[config.mk]
export PLATFORM = ihp-sg13g2
export DESIGN_NAME = pe_row_conv
export DESIGN_NICKNAME = d
export VERILOG_FILES = /design/src/rtl/pe_row_conv_pkg.sv /design/src/rtl/pe_row_conv_mac.sv /design/src/rtl/pe_row_conv.sv
export SDC_FILE = /design/constraint.sdc
export NUM_CORES = 1
export LEC_CHECK = 0
export ABC_AREA = 1
export ABC_CLOCK_PERIOD_IN_PS = 7000
export BUFFER_PORTS_ARGS = -buffer_cell sg13g2_buf_2
export CAP_MARGIN = 20
export CORE_MARGIN = 20
export CORE_UTILIZATION = 58
export CTS_CLUSTER_DIAMETER = 80
export DETAILED_ROUTE_END_ITERATION = 6
export PLACE_DENSITY = 0.75
export SLEW_MARGIN = 5
export SYNTH_ARGS = -nofsm -noshare
export SYNTH_HDL_FRONTEND = slang
export SYNTH_SLANG_ARGS = --single-unit
[constraint.sdc]
create_clock -name CLK -period 7 [get_ports CLK]
set_input_delay 1.4 -clock CLK [delete_from_list [all_inputs] [get_ports CLK]]
set_output_delay 1.4 -clock CLK [all_outputs]
set_load 0.01 [all_outputs]
[src/rtl/pe_row_conv_pkg.sv]
// Shared definitions for the row-convolution PE stage: FSM state encoding and default widths.
package pe_row_conv_pkg;

   localparam int DATA_W_DEF  = 16;
   localparam int PSUM_W_DEF  = 32;
   localparam int FILT_S_DEF  = 3;
   localparam int IFMAP_W_DEF = 13;

   typedef enum logic [2:0] {
      ST_IDLE = 3'd0,
      ST_LD_F = 3'd1,
      ST_LD_I = 3'd2,
      ST_MAC  = 3'd3,
      ST_OUT  = 3'd4
   } state_t;

endpackage

[src/rtl/pe_row_conv_mac.sv]
// Signed DATA_W x DATA_W multiplier feeding a wrapping PSUM_W accumulator.
module pe_row_conv_mac
   import pe_row_conv_pkg::*;
#(
   parameter int DATA_W = DATA_W_DEF,
   parameter int PSUM_W = PSUM_W_DEF
) (
   input  logic                     CLK,
   input  logic                     RESET,
   input  logic                     clr,
   input  logic                     en,
   input  logic signed [DATA_W-1:0] a,
   input  logic signed [DATA_W-1:0] b,
   output logic signed [PSUM_W-1:0] acc
);

   logic signed [2*DATA_W-1:0] prod;
   logic signed [PSUM_W-1:0]   prod_ext;

   assign prod     = a * b;
   // Sign-extends (or truncates) the full-precision product to the accumulator width.
   assign prod_ext = PSUM_W'(prod);

   always_ff @(posedge CLK) begin
      if (RESET) begin
         acc <= '0;
      end else if (en) begin
         acc <= (clr ? '0 : acc) + prod_ext;
      end
   end

endmodule

[src/rtl/pe_row_conv.sv]
// 1-D row-convolution PE stage: loads FILT_S weights, slides an ifmap window, emits one psum per position.
// Optional PE_PSUM_IN_EN adds a psum input FIFO whose head is summed into every output psum.
//
// state | meaning
// IDLE  | waiting for START
// LD_F  | popping FILT_S weights from the filter FIFO
// LD_I  | shifting ifmap pixels into the window until it holds FILT_S pixels
// MAC   | FILT_S multiply-accumulate cycles over the window
// OUT   | presenting the psum, waiting for downstream room
module pe_row_conv
   import pe_row_conv_pkg::*;
#(
   parameter int DATA_W  = DATA_W_DEF,
   parameter int PSUM_W  = PSUM_W_DEF,
   parameter int FILT_S  = FILT_S_DEF,
   parameter int IFMAP_W = IFMAP_W_DEF
) (
   input  logic                     CLK,
   input  logic                     RESET,
   input  logic                     EN,
   input  logic                     START,
   input  logic signed [DATA_W-1:0] FILT_DI,
   input  logic                     FILT_EMPTY,
   output logic                     FILT_READ,
   input  logic signed [DATA_W-1:0] IF_DI,
   input  logic                     IF_EMPTY,
   output logic                     IF_READ,
`ifdef PE_PSUM_IN_EN
   input  logic signed [PSUM_W-1:0] PSIN_DI,
   input  logic                     PSIN_EMPTY,
   output logic                     PSIN_READ,
`endif
   output logic signed [PSUM_W-1:0] PSUM_DO,
   output logic                     PSUM_WRITE,
   input  logic                     PSUM_FULL,
   output logic                     BUSY,
   output logic                     DONE
);

   localparam int NOUT = IFMAP_W - FILT_S + 1;
   localparam int KW   = $clog2(FILT_S);
   localparam int FW   = $clog2(FILT_S + 1);
   localparam int OW   = $clog2(NOUT + 1);

   localparam logic [KW-1:0] K_LAST    = KW'(FILT_S - 1);
   localparam logic [FW-1:0] FILL_LAST = FW'(FILT_S - 1);
   localparam logic [OW-1:0] O_LAST    = OW'(NOUT - 1);

   state_t                   state_q, state_d;
   logic [KW-1:0]            k_q;
   logic [KW-1:0]            j_q;
   logic [FW-1:0]            fill_q;
   logic [OW-1:0]            o_q;
   logic signed [DATA_W-1:0] w_q   [FILT_S];
   logic signed [DATA_W-1:0] win_q [FILT_S];
   logic signed [PSUM_W-1:0] acc;

   logic act;
   logic out_rdy;
   logic filt_rd_c, if_rd_c, psum_wr_c, mac_c;
   logic filt_rd, if_rd, psum_wr, mac_en;

   assign act = EN && !RESET;

`ifdef PE_PSUM_IN_EN
   assign out_rdy   = !PSUM_FULL && !PSIN_EMPTY;
   assign PSIN_READ = psum_wr;
   assign PSUM_DO   = acc + PSIN_DI;
`else
   assign out_rdy   = !PSUM_FULL;
   assign PSUM_DO   = acc;
`endif

   always_comb begin
      state_d   = state_q;
      filt_rd_c = 1'b0;
      if_rd_c   = 1'b0;
      psum_wr_c = 1'b0;
      mac_c     = 1'b0;
      case (state_q)
         ST_IDLE: if (START) state_d = ST_LD_F;
         ST_LD_F: begin
            if (!FILT_EMPTY) begin
               filt_rd_c = 1'b1;
               if (k_q == K_LAST) state_d = ST_LD_I;
            end
         end
         ST_LD_I: begin
            if (!IF_EMPTY) begin
               if_rd_c = 1'b1;
               if (fill_q == FILL_LAST) state_d = ST_MAC;
            end
         end
         ST_MAC: begin
            mac_c = 1'b1;
            if (j_q == K_LAST) state_d = ST_OUT;
         end
         ST_OUT: begin
            if (out_rdy) begin
               psum_wr_c = 1'b1;
               state_d   = (o_q == O_LAST) ? ST_IDLE : ST_LD_I;
            end
         end
         default: state_d = ST_IDLE;
      endcase
   end

   assign filt_rd = act && filt_rd_c;
   assign if_rd   = act && if_rd_c;
   assign psum_wr = act && psum_wr_c;
   assign mac_en  = act && mac_c;

   assign FILT_READ  = filt_rd;
   assign IF_READ    = if_rd;
   assign PSUM_WRITE = psum_wr;
   assign DONE       = psum_wr && (o_q == O_LAST);
   assign BUSY       = (state_q != ST_IDLE);

   always_ff @(posedge CLK) begin
      if (RESET) begin
         state_q <= ST_IDLE;
         k_q     <= '0;
         j_q     <= '0;
         fill_q  <= '0;
         o_q     <= '0;
         for (int i = 0; i < FILT_S; i++) begin
            w_q[i]   <= '0;
            win_q[i] <= '0;
         end
      end else if (EN) begin
         state_q <= state_d;
         case (state_q)
            ST_IDLE: begin
               if (START) begin
                  k_q    <= '0;
                  j_q    <= '0;
                  fill_q <= '0;
                  o_q    <= '0;
               end
            end
            ST_LD_F: begin
               if (filt_rd) begin
                  w_q[k_q] <= FILT_DI;
                  k_q      <= k_q + 1'b1;
               end
            end
            ST_LD_I: begin
               if (if_rd) begin
                  for (int i = 0; i < FILT_S - 1; i++) win_q[i] <= win_q[i+1];
                  win_q[FILT_S-1] <= IF_DI;
                  fill_q          <= fill_q + 1'b1;
               end
            end
            ST_MAC: j_q <= (j_q == K_LAST) ? '0 : j_q + 1'b1;
            ST_OUT: begin
               // Next position reuses FILT_S-1 pixels, so one more pop refills the window.
               if (psum_wr) begin
                  fill_q <= FILL_LAST;
                  o_q    <= o_q + 1'b1;
               end
            end
            default: ;
         endcase
      end
   end

   pe_row_conv_mac #(
      .DATA_W (DATA_W),
      .PSUM_W (PSUM_W)
   ) u_mac (
      .CLK   (CLK),
      .RESET (RESET),
      .clr   (j_q == '0),
      .en    (mac_en),
      .a     (w_q[j_q]),
      .b     (win_q[j_q]),
      .acc   (acc)
   );

endmodule
# --- Word level (Yosys, flattened, before mapping) ---
# Memories as Yosys holds them, arrays and structs flattened. A register that Yosys moved wholly into a read port is not among the register bits.
# Index checks and enable logic that the tools add are counted.
totals:
  out_inout_bits: 37
  ram_bits: 96
  mem_count: 2
  input_bits: 39
  regBits: 45
  word_cells: 105
classes:
  n_reduce_logical: 20
  eq_ne: 18
  n_addsub: 5
  n_mul: 1
  bitwise: 3
  mux: 50
mem_list:
  columns: ["name", "depth", "word_bits", "read_ports", "rd_clocked_by_memory_dff", "wr", "line", "text"]
  rows:
  - ["w_q", 3, 16, 1, 1, 3, "pe_row_conv.sv:54", "logic signed [DATA_W-1:0] w_q [FILT_S];"]
  - ["win_q", 3, 16, 3, 1, 3, "pe_row_conv.sv:55", "logic signed [DATA_W-1:0] win_q [FILT_S];"]
ops:
  columns: ["cell", "n"]
  rows:
  - ["2-to-1 mux 16 bit", 4]
  - ["adder 32 bit", 1]
  - ["multiplier 16 x 16 -> 32 bit", 1]
  - ["2-to-1 mux 32 bit", 1]
  - ["2-to-1 mux 2 bit", 11]
  - ["2-to-1 mux 3 bit", 7]
  - ["2-to-1 mux 1 bit", 20]
  - ["inequality test 2 bit, second input constant", 10]
  - ["OR reduction 16 bit", 1]
  - ["case mux 3 bit (5 select lines)", 1]
  - ["2-to-1 mux 4 bit", 2]
  - ["case mux 2 bit (2 select lines)", 2]
  - ["case mux 4 bit (2 select lines)", 1]
  - ["AND reduction 4 bit", 2]
  - ["AND reduction 8 bit", 1]
  - ["adder 2 x 1 -> 2 bit, second input constant", 3]
  - ["== test 2 bit, second input constant", 3]
  - ["== test 3 x 2 -> 1 bit, second input constant", 2]
  - ["logical AND 1 bit", 6]
  - ["case mux 2 bit (3 select lines)", 1]
  - ["nonzero test 2 bit", 3]
  - ["nonzero test 3 bit", 2]
  - ["AND reduction 5 bit", 1]
  - ["adder 4 x 1 -> 4 bit, second input constant", 1]
  - ["other kinds (8)", 10]

# --- Logic depth before layout (Yosys ltp) ---
# Gate-level depths: netlist of the first run.
logic_depth:
  word_depth: 10
  ltp_mapped: 57
  mapped_depth_nobuf: 54

# --- By module ---
# A second synthesis of the first run with hierarchy kept.
hier_totals:
  cells_unflattened: 3149
  hier_area_um2: 36825.5
modules_own_cells:
  columns: ["module", "cells_per_inst", "n_inst", "area_each_um2", "seq_area_each_um2"]
  rows:
  - ["pe_row_conv_mac", 2412, 1, 25556.8, 1567.6]
  - ["pe_row_conv", 737, 1, 11268.6, 6221.6]

# --- Worst setup path after synthesis of the first run ---
# Ideal clock, no wire load.
synth_timing:
  kind: "register to register"
  start: "register with a tool-made name"
  end: "register u_mac.acc[31]"
  period_less_slack_ns: 3.836
  slack_ns: 3.164
  t_arrival_ns: 3.712
  path_stages_with_launch: 42
  required_ns: 6.875
  path_buffers: 7
  setup_ns: 0.125
  path_cell_list: "dfrbpq_1 -> buf_16 -> inv_16 -> buf_16 -> buf_16 -> buf_16 -> buf_16 -> a21oi_2 -> o21ai_1 -> o21ai_1 -> buf_8 -> buf_8 -> nand2_2 -> xnor2_1 -> xor2_1 -> xnor2_1 -> xor2_1 -> xor2_1 -> (+6 left out) -> xnor2_1 -> nor2_2 -> nand2b_2 -> nor3_2 -> and2_1 -> nand2_2 -> nand2_2 -> nand2_2 -> nand2_2 -> nand3_1 -> nand2_2 -> nand2_2 -> nand2_2 -> nand2_2 -> nand2_1 -> nand2_2 -> nand2_2 -> a21oi_2"
synth_lines:
  columns: ["element", "line", "text"]
  rows:
  - ["end signal, assigned", "pe_row_conv_mac.sv:28", "acc <= (clr ? '0 : acc) + prod_ext;"]
  - ["end, declared", "pe_row_conv_mac.sv:14", "output logic signed [PSUM_W-1:0] acc"]

==> results of run 1 <==
[routing by layer]
layer | wire length [um] | vias up
Metal5 | 3 | -
Metal2 | 40900 | 8944
Metal4 | 4650 | 2
Metal1 | - | 10405
Metal3 | 29700 | 684
[cells in the final DEF (no fill, tap or decap)]
| cell | count |
|---|---|
| a221oi_1 | 4 |
| buf_16 | 16 |
| a21o_1 | 79 |
| inv_1 | 317 |
| nand3_1 | 128 |
| a21oi_2 | 10 |
| inv_4 | 7 |
| nor2_2 | 36 |
| nand3b_1 | 7 |
| xor2_1 | 284 |
| and2_1 | 89 |
| nand2_2 | 67 |
| a21oi_1 | 215 |
| o21ai_1 | 196 |
| nand2b_1 | 72 |
| inv_16 | 1 |
| nor3_1 | 10 |
| nor3_2 | 1 |
| nand2b_2 | 6 |
| nor2b_1 | 139 |
| nor4_1 | 1 |
| inv_8 | 2 |
| xnor2_1 | 304 |
| nand2_1 | 545 |
| nor2_1 | 294 |
| buf_8 | 33 |
| inv_2 | 13 |
| a22oi_1 | 35 |
| tiehi | 159 |
| dfrbpq_1 | 159 |
| nor2b_2 | 3 |
| nand4_1 | 9 |
| buf_1 | 128 |
| or2_1 | 3 |
| buf_2 | 75 |
[area by class of cell]
cell class,count,area (um2)
clock inverter,1,5.44
clock buffer,49,1500
fill,3579,23700
timing repair buffer,203,1610
multi-input combinational,2537,25400
inverter,339,1960
tie,159,1150
sequential,159,7790
[metrics by stage]
step | instances | hold slack (ps) | setup slack [ps]
2_1_floorplan | 3342 | 268 | 3160
3_3_place_gp | 3397 | 277 | 2110
3_5_place_dp | 3397 | 281 | 1880
4_1_cts | 3447 | 291 | 1850
5_1_grt | 3447 | 300 | 1320
6_report | 3447 | 287 | 1800
[flip-flops by register name, summed over array words and instances (netlist names), named ones only]
register   cells
j_q            2
state_q        3
u_mac.acc     32
win_q         48
k_q            2
fill_q         2
o_q            4
w_q           64
[tightest hold or removal path: cells and delay by family, from the launching register on]
kind             cells  cell delay [ps]
flip-flops           1              170
AND/OR/NAND/NOR      1               40
AO/OA/AOI/OAI        1               40
[where the power goes]
| part | switching, uW | internal [uW] | total (uW) |
|---|---|---|---|
| Combinational | 592 | 263 | 855 |
| Sequential | 31.5 | 1310 | 1340 |
| Clock | 332 | 679 | 1010 |
| Total | 955 | 2250 | 3200 |
[worst paths after layout]
| check | startpoint | slack [ps] | to |
|---|---|---|---|
| hold / removal | win_q[2][8]$_SDFFCE_PN0P_ | 290 | win_q[2][8]$_SDFFCE_PN0P_ |
| hold reg to reg | win_q[2][8]$_SDFFCE_PN0P_ | 290 | win_q[2][8]$_SDFFCE_PN0P_ |
| setup reg to reg | flop | 1800 | u_mac.acc[28]$_SDFFE_PP0P_ |
| setup / recovery | flop | 1800 | u_mac.acc[28]$_SDFFE_PP0P_ |
[cells by family (layout without fill, tap and decap cells)]
logic type / count (synthesis) / after routing / synth area share
AND/OR/NAND/NOR: 1410 / 1410 / 0.310
other: 1 / 159 / 0.000195
buffers and inverters: 487 / 592 / 0.109
flip-flops: 159 / 159 / 0.209
AO/OA/AOI/OAI: 539 / 539 / 0.143
XOR/XNOR: 588 / 588 / 0.229
==> flow_metrics.tcl, run 1 <==
set metrics [dict create \
    first_pass_iters 4 \
    wl_per_cell_um 21.8 \
    peakVddDrop_mv 8.68 \
    synthFlopType "dfrbpq_1" \
    final_max_slew_viol_count 0 \
    ctsResizeCount 0 \
    hpwl_mm 62.6 \
    synth_top_cell_by_area "dfrbpq_1" \
    drc 0 \
    use_metal4 0.00856 \
    synth_most_common_cell "nand2_1" \
    core_area_um2 63100 \
    cts_root_buf "buf_8" \
    timing.setup.tns_ps 0 \
    cts_setup_buffers 0 \
    worst_ep_arrival_time_ps 5460 \
    r2r_cells 43 \
    syn_avg_cell_area_um2 11.7 \
    nets 3487 \
    finish.utilization 0.625 \
    cts-buffers-inserted 49 \
    antenna_left 0 \
    vias 20035 \
    grt_util_metal3 0.164 \
    synth_top_area_frac 0.209 \
    ys_seq_area_frac 0.209 \
    ys_warn_count 2 \
    busiest_layer "Metal2" \
    io_buffers 75 \
    track_usage 0.114 \
    wirelength_mm 75.3 \
    critPathBufInv 7 \
    die_y_um 293 \
    crit_cells 43 \
    cts_tree "done" \
    cp_top_family "simple AND/OR/NAND/NOR gates" \
    path_max_fanout 8 \
    skew_ps 12.2 \
    post_dp_cell_area_um2 37900 \
    start_kind "flop" \
    design.die.area_um2 86100 \
    fin_area_um2 39400 \
    synth_area_um2 37200 \
    required_ps 7260 \
    drtIter0Drc 1093 \
    ctsLongestPathBuffers 3 \
    fin_crit_ps 5200 \
    slowest_stage "dfrbpq_1" \
    power_uw 3200 \
    yosys-top-cells-area "dfrbpq_1 21%, xnor2_1 12%, xor2_1 11%, nand2_1 11%, nor2_1 5.7%" \
    criticalPathCategory "flop to flop" \
    gr-total-overflow 0 \
    end_kind "flop" \
    antenna_found_initial 0 \
    cts.htree.levels 5 \
    insertedDiodeCount 0 \
    synth_common_cells "545 x nand2_1, 316 x inv_1, 304 x xnor2_1, 294 x nor2_1, 284 x xor2_1" \
    worst_hold_path_type "flop to flop" \
    hold_viol_final 0 \
    taps 0 \
    worst_slew_pin_slew_ps 568 \
    ys_ff_latch 159 \
    status "finished, violations left" \
    area_delta_synth_final_pct 5.84 \
    finalCritPeriodShare 0.743 \
    p_leak_uw 1.64 \
    cts.sink_count 159 \
    std_cell_rows 66 \
    maxCapViolations 0 \
    relSlewSlack 0.774 \
    cp_common_cell "nand2_2" \
    grt_pass1_wl_mm 119 \
    cts.clk_slew.worst_paths_ps 30 \
    place.gp.congestion 0.506 \
    synth_cell_types 36 \
    violations "max-fanout violations" \
    io-pin-count 76 \
    drv_fanout 1 \
    clk_latency_ps 380 \
    critPathMaxStageDelay_ps 370 \
    grt_setup_unrepaired "no" \
    drive_above_1_share 0.0783 \
    vias_per_cell 5.81 \
    setup-violations-final 0 \
    grt_max_degree 17 \
    grt_pass1_vias 19092 \
    initial_core_util 0.590 \
    synthCells 3184 \
    p_per_area_nw_per_um2 81.3 \
    holdBufCountCts 0 \
    die_w_um 293 \
    max_freq_mhz 192 \
    whs_path_depth 2 \
    metal2_usage 0.299 \
]
Note: power is estimated with default switching activity, not from simulation.
==> run 2, diff against run 1 <==
ABC_CLOCK_PERIOD_IN_PS = 4500   (was 7000)
PLACE_DENSITY = 0.78   (was 0.75)
clock period = 4.5 ns   (was 7 ns; I/O delays follow)
==> flow_metrics.tcl, run 2 (synthesis results as in run 1) <==
set metrics [dict create \
    violations "max-fanout violations, negative setup slack" \
    start_kind "flop" \
    die_w_um 293 \
    setup-violations-final 2 \
    track_usage 0.115 \
    taps 0 \
    end_kind "flop" \
    status "finished, violations left" \
    mostFrequentLayoutCells "482 x nand2_1, 312 x inv_1, 305 x buf_1" \
    ctsLongestPathBuffers 3 \
    wl_metal3_mm 31.3 \
    fillers 3239 \
    hold_viol_final 0 \
    routed-wl-metal4_mm 6.64 \
    whs_ps 290 \
    worst_slew_pin_slew_ps 480 \
    post_dp_cell_area_um2 38500 \
    cp_common_cell "buf_1" \
    slowest_stage "dfrbpq_2" \
    holdBufCountCts 0 \
    grt_setup_unrepaired "yes" \
    drtIter0Drc 1221 \
    drv_fanout 1 \
    drive_above_1_share 0.126 \
    maxCapViolations 0 \
    first_pass_iters 4 \
    io-pin-count 76 \
    std_cell_rows 66 \
    grt_pass1_vias 19626 \
    wl_per_cell_um 21.6 \
    rrSetupSlack_ps -20 \
    cts_root_buf "buf_8" \
    setup_ws_ps -23.4 \
    largest-register "w_q" \
    worst_hold_path_type "flop to flop" \
    place.gp.congestion 0.509 \
    final_max_slew_viol_count 0 \
    path_max_fanout 8 \
    p_leak_uw 1.52 \
    wirelength_mm 80.2 \
    metal2Wirelength_mm 42.2 \
    finish.utilization 0.674 \
    largest_reg_flops 64 \
    timing.setup.tns_ps -42.4 \
    final_cell_count_no_fill 3709 \
    reg2reg_to "u_mac.acc[11]$_SDFFE_PP0P_" \
    max_freq_mhz 221 \
    cts.sink_count 159 \
    vias_per_cell 5.84 \
    fin_crit_ps 4520 \
    drc 0 \
    initial_core_util 0.590 \
    core_area_um2 63100 \
    grt_pass1_wl_mm 121 \
    vias 21655 \
    nets 3749 \
    finalCritPeriodShare 1.01 \
    design.die.area_um2 86100 \
    top_regs "w_q: 64 flops, win_q: 48 flops, u_mac.acc: 32 flops" \
    place_inst 3453 \
    crit_end "u_mac.acc[11]$_SDFFE_PP0P_" \
    fin_area_um2 42600 \
    skew_ps 25.6 \
    grt_max_degree 17 \
    cts_tree "done" \
    io_buffers 75 \
    cts.clk_slew.worst_paths_ps 40 \
    cts.htree.levels 5 \
    r2r_cells 47 \
    critPathMaxStageDelay_ps 280 \
    antenna_left 0 \
    criticalPathCategory "flop to flop" \
    gr-total-overflow 0 \
    worst_ep_arrival_time_ps 4780 \
    peakVddDrop_mv 8.10 \
    p_per_area_nw_per_um2 125 \
    area_delta_synth_final_pct 14.3 \
    hpwl_mm 62.2 \
    relSlewSlack 0.809 \
    clk_latency_ps 390 \
    final_common_cell "nand2_1" \
    required_ps 4750 \
    die_y_um 293 \
    antenna_found_initial 0 \
    cts-buffers-inserted 49 \
    insertedDiodeCount 0 \
]
[run 2: cell count changes in the layout (fill, tap and decap cells not counted), sizes merged]
cell,delta
buf,+262
[run 2: layout make-up]
type,instances,area [um2],share of cell area
Sequential cell,159,7790,0.183
Inverter,339,1980,0.0466
Clock buffer,49,1500,0.0353
Timing Repair Buffer,465,4300,0.101
Tie cell,159,1150,0.0271
Clock inverter,1,5.44,0.000128
Multi-Input combinational cell,2537,25800,0.607
[run 2: power breakdown]
group | total, uW | internal, uW | switching, uW
registers | 2080 | 2030 | 50.3
clock network | 1590 | 1060 | 528
logic | 1650 | 635 | 1010
total | 5310 | 3720 | 1590
[run 2: critical path: cells and delay by family, from the launching register on]
family	cells	cell delay (ps)
xor gates and xnor gates	4	500
DFF	1	280
buffers and inverters	24	1710
and+or+nand+nor	16	1580
AOI/OAI and AO/OA	3	330
[run 2: what timing repair did]
action / in CTS / in global routing
setup buffers: 2 / 204
gates resized for setup: 8 / 189
pin swaps: 2 / 171
endpoints found under the setup margin: 5 / 10
[run 2: metal layers]
metal | up-vias | part of all wire | GRT usage
Metal1 | 10946 | - | -
Metal2 | 9680 | 0.53 | 0.298
Metal3 | 1016 | 0.39 | 0.168
Metal4 | 13 | 0.083 | 0.00716
Metal5 | - | 0.0013 | 0
[run 2: worst min path at each step]
stage,startpoint,endpoint,slack [ps],cells past startpoint
final,w_q[1][9]$_SDFFCE_PN0P_,w_q[1][9]$_SDFFCE_PN0P_,290,2
after global routing,win_q[1][9]$_SDFFCE_PN0P_,win_q[0][9]$_SDFFCE_PN0P_,260,2
after CTS,win_q[2][0]$_SDFFCE_PN0P_,win_q[1][0]$_SDFFCE_PN0P_,290,2
after detailed placement,w_q[2][10]$_SDFFCE_PN0P_,w_q[2][10]$_SDFFCE_PN0P_,280,2
after global placement,w_q[0][8]$_SDFFCE_PN0P_,w_q[0][8]$_SDFFCE_PN0P_,280,2
after floorplan,w_q[0][8]$_SDFFCE_PN0P_,w_q[0][8]$_SDFFCE_PN0P_,270,2
[run 2: stage by stage]
step / power (uW) / setup slack, ps
2_1_floorplan: 3210 / 664
3_5_place_dp: 3480 / -155
4_1_cts: 5070 / 1.40
3_3_place_gp: 3430 / 102
6_report: 5310 / -23.4
5_1_grt: 5550 / -372
==> run 3, diff against run 2 <==
CORE_ASPECT_RATIO = 0.75   (was default)
==> flow_metrics.tcl, run 3 (synthesis results as in run 1) <==
set metrics [dict create \
    place_inst 3447 \
    worst_ep_arrival_time_ps 4760 \
    fin_area_um2 43000 \
    worst_slew_pin_slew_ps 502 \
    final_cell_count_no_fill 3692 \
    finalCritPeriodShare 1.01 \
    die_y_um 259 \
    skew_ps 26.9 \
    wl_per_cell_um 22.9 \
    status "finished, violations left" \
    io_buffers 75 \
    first_pass_iters 5 \
    critPathBufInv 7 \
    final_max_slew_viol_count 0 \
    drv_fanout 1 \
    path_max_fanout 8 \
    p_leak_uw 1.50 \
    cts_tree "done" \
    vias_per_cell 5.89 \
    std_cell_rows 57 \
    criticalPathCategory "flop to flop" \
    vias 21764 \
    wirelength_mm 84.7 \
    antenna_left 0 \
    r2r_cells 41 \
    cts_root_buf "buf_16" \
    taps 0 \
    grt_pass1_wl_mm 128 \
    whs_path_depth 2 \
    ctsLongestPathBuffers 3 \
    setup-violations-final 4 \
    peakVddDrop_mv 8.26 \
    relSlewSlack 0.800 \
    die_w_um 333 \
    min_from "w_q[1][14]$_SDFFCE_PN0P_" \
    cp_top_family "XOR/XNOR gates" \
    top_regs "w_q: 64 flops, win_q: 48 flops, u_mac.acc: 32 flops" \
    track_usage 0.121 \
    setup_ws_ps -66.3 \
    wl_metal3_mm 36.6 \
    end_kind "flop" \
    largest_reg_flops 64 \
    grt_max_degree 17 \
    hpwl_mm 66.6 \
    required_ps 4690 \
    slowest_stage "dfrbpq_2" \
    min_to "w_q[1][14]$_SDFFCE_PN0P_" \
    cts.sink_count 159 \
    cp_common_cell "nand2_2" \
    post_dp_cell_area_um2 38500 \
    cts-buffers-inserted 49 \
    antenna_found_initial 0 \
    highest_layer "Metal5" \
    critPathMaxStageDelay_ps 260 \
    insertedDiodeCount 0 \
    rrSetupSlack_ps -70 \
    core_area_um2 63000 \
    clk_latency_ps 310 \
    drive_above_1_share 0.123 \
    area_delta_synth_final_pct 15.4 \
    cts.htree.levels 5 \
    place.gp.congestion 0.511 \
    design.die.area_um2 86300 \
    maxCapViolations 0 \
    max_freq_mhz 219 \
    routed-wl-metal4_mm 5.80 \
    finish.utilization 0.682 \
    start_kind "flop" \
    initial_core_util 0.591 \
    mostFrequentLayoutCells "503 x nand2_1, 312 x inv_1, 304 x xnor2_1" \
    reg2reg_to "u_mac.acc[28]$_SDFFE_PP0P_" \
    worst_hold_path_type "flop to flop" \
    fin_crit_ps 4570 \
    cts.clk_slew.worst_paths_ps 30 \
    violations "max-fanout violations, negative setup slack" \
    power_uw 5980 \
    drc 0 \
    hold_viol_final 0 \
    nets 3732 \
    io-pin-count 76 \
    drtIter0Drc 1606 \
    grt_setup_unrepaired "yes" \
    p_per_area_nw_per_um2 139 \
    largest-register "w_q" \
    metal2Wirelength_mm 42.0 \
    gr-total-overflow 0 \
    final_common_cell "nand2_1" \
    timing.setup.tns_ps -130 \
    grt_pass1_vias 20066 \
]
==> run 3: repair_timing <==
action	4_1_cts	5_1_grt
setup buffers	18	177
endpoints found under the hold margin	0	0
hold buffers	0	0
setup endpoints to repair	6	12
pin swaps	10	194
gates resized for setup	14	160
==> run 3: worst max path at each step <==
| stage | start | end | slack, ps | cells past startpoint |
|---|---|---|---|---|
| 6_report | flop | u_mac.acc[28]$_SDFFE_PP0P_ | -70 | 41 |
| 3_3_place_gp | flop | u_mac.acc[31]$_SDFFE_PP0P_ | -50 | 36 |
| 5_1_grt | flop | u_mac.acc[30]$_SDFFE_PP0P_ | -330 | 46 |
| 3_5_place_dp | flop | u_mac.acc[31]$_SDFFE_PP0P_ | -210 | 42 |
| 2_1_floorplan | flop | u_mac.acc[31]$_SDFFE_PP0P_ | 660 | 41 |
| 4_1_cts | flop | u_mac.acc[31]$_SDFFE_PP0P_ | 0.07 | 36 |
==> run 3: cell type report <==
class / instances / area (um2)
Tie cell: 159 / 1150
Multi-Input combinational cell: 2537 / 25800
Sequential cell: 159 / 7790
Timing Repair Buffer: 448 / 4060
Clock buffer: 49 / 2220
Inverter: 339 / 1980
Fill cell: 3238 / 20000
Clock inverter: 1 / 5.44
==> run 3: power breakdown <==
| part | internal, uW | switching [uW] | total (uW) |
|---|---|---|---|
| logic | 632 | 1070 | 1700 |
| clock network | 1580 | 607 | 2180 |
| registers | 2040 | 55.3 | 2090 |
| total | 4240 | 1730 | 5980 |
==> run 3: layer usage <==
| layer | global-route usage | up-vias |
|---|---|---|
| Metal1 | - | 10919 |
| Metal2 | 0.291 | 9781 |
| Metal3 | 0.197 | 1044 |
| Metal4 | 0.00606 | 20 |
| Metal5 | 0 | - |
==> run 3: worst min-delay path, stage by stage, from the launching register on <==
cell      delay (ps)
dfrbpq_1         170
nand2_1           40
o21ai_1           40
==> run 3: metrics by stage <==
| step | hold slack, ps | setup WS, ps |
|---|---|---|
| 6_report | 284 | -66.3 |
| 5_1_grt | 293 | -333 |
| 4_1_cts | 273 | 0.0733 |
| 3_5_place_dp | 281 | -214 |
| 3_3_place_gp | 278 | -53.7 |
| 2_1_floorplan | 268 | 664 |
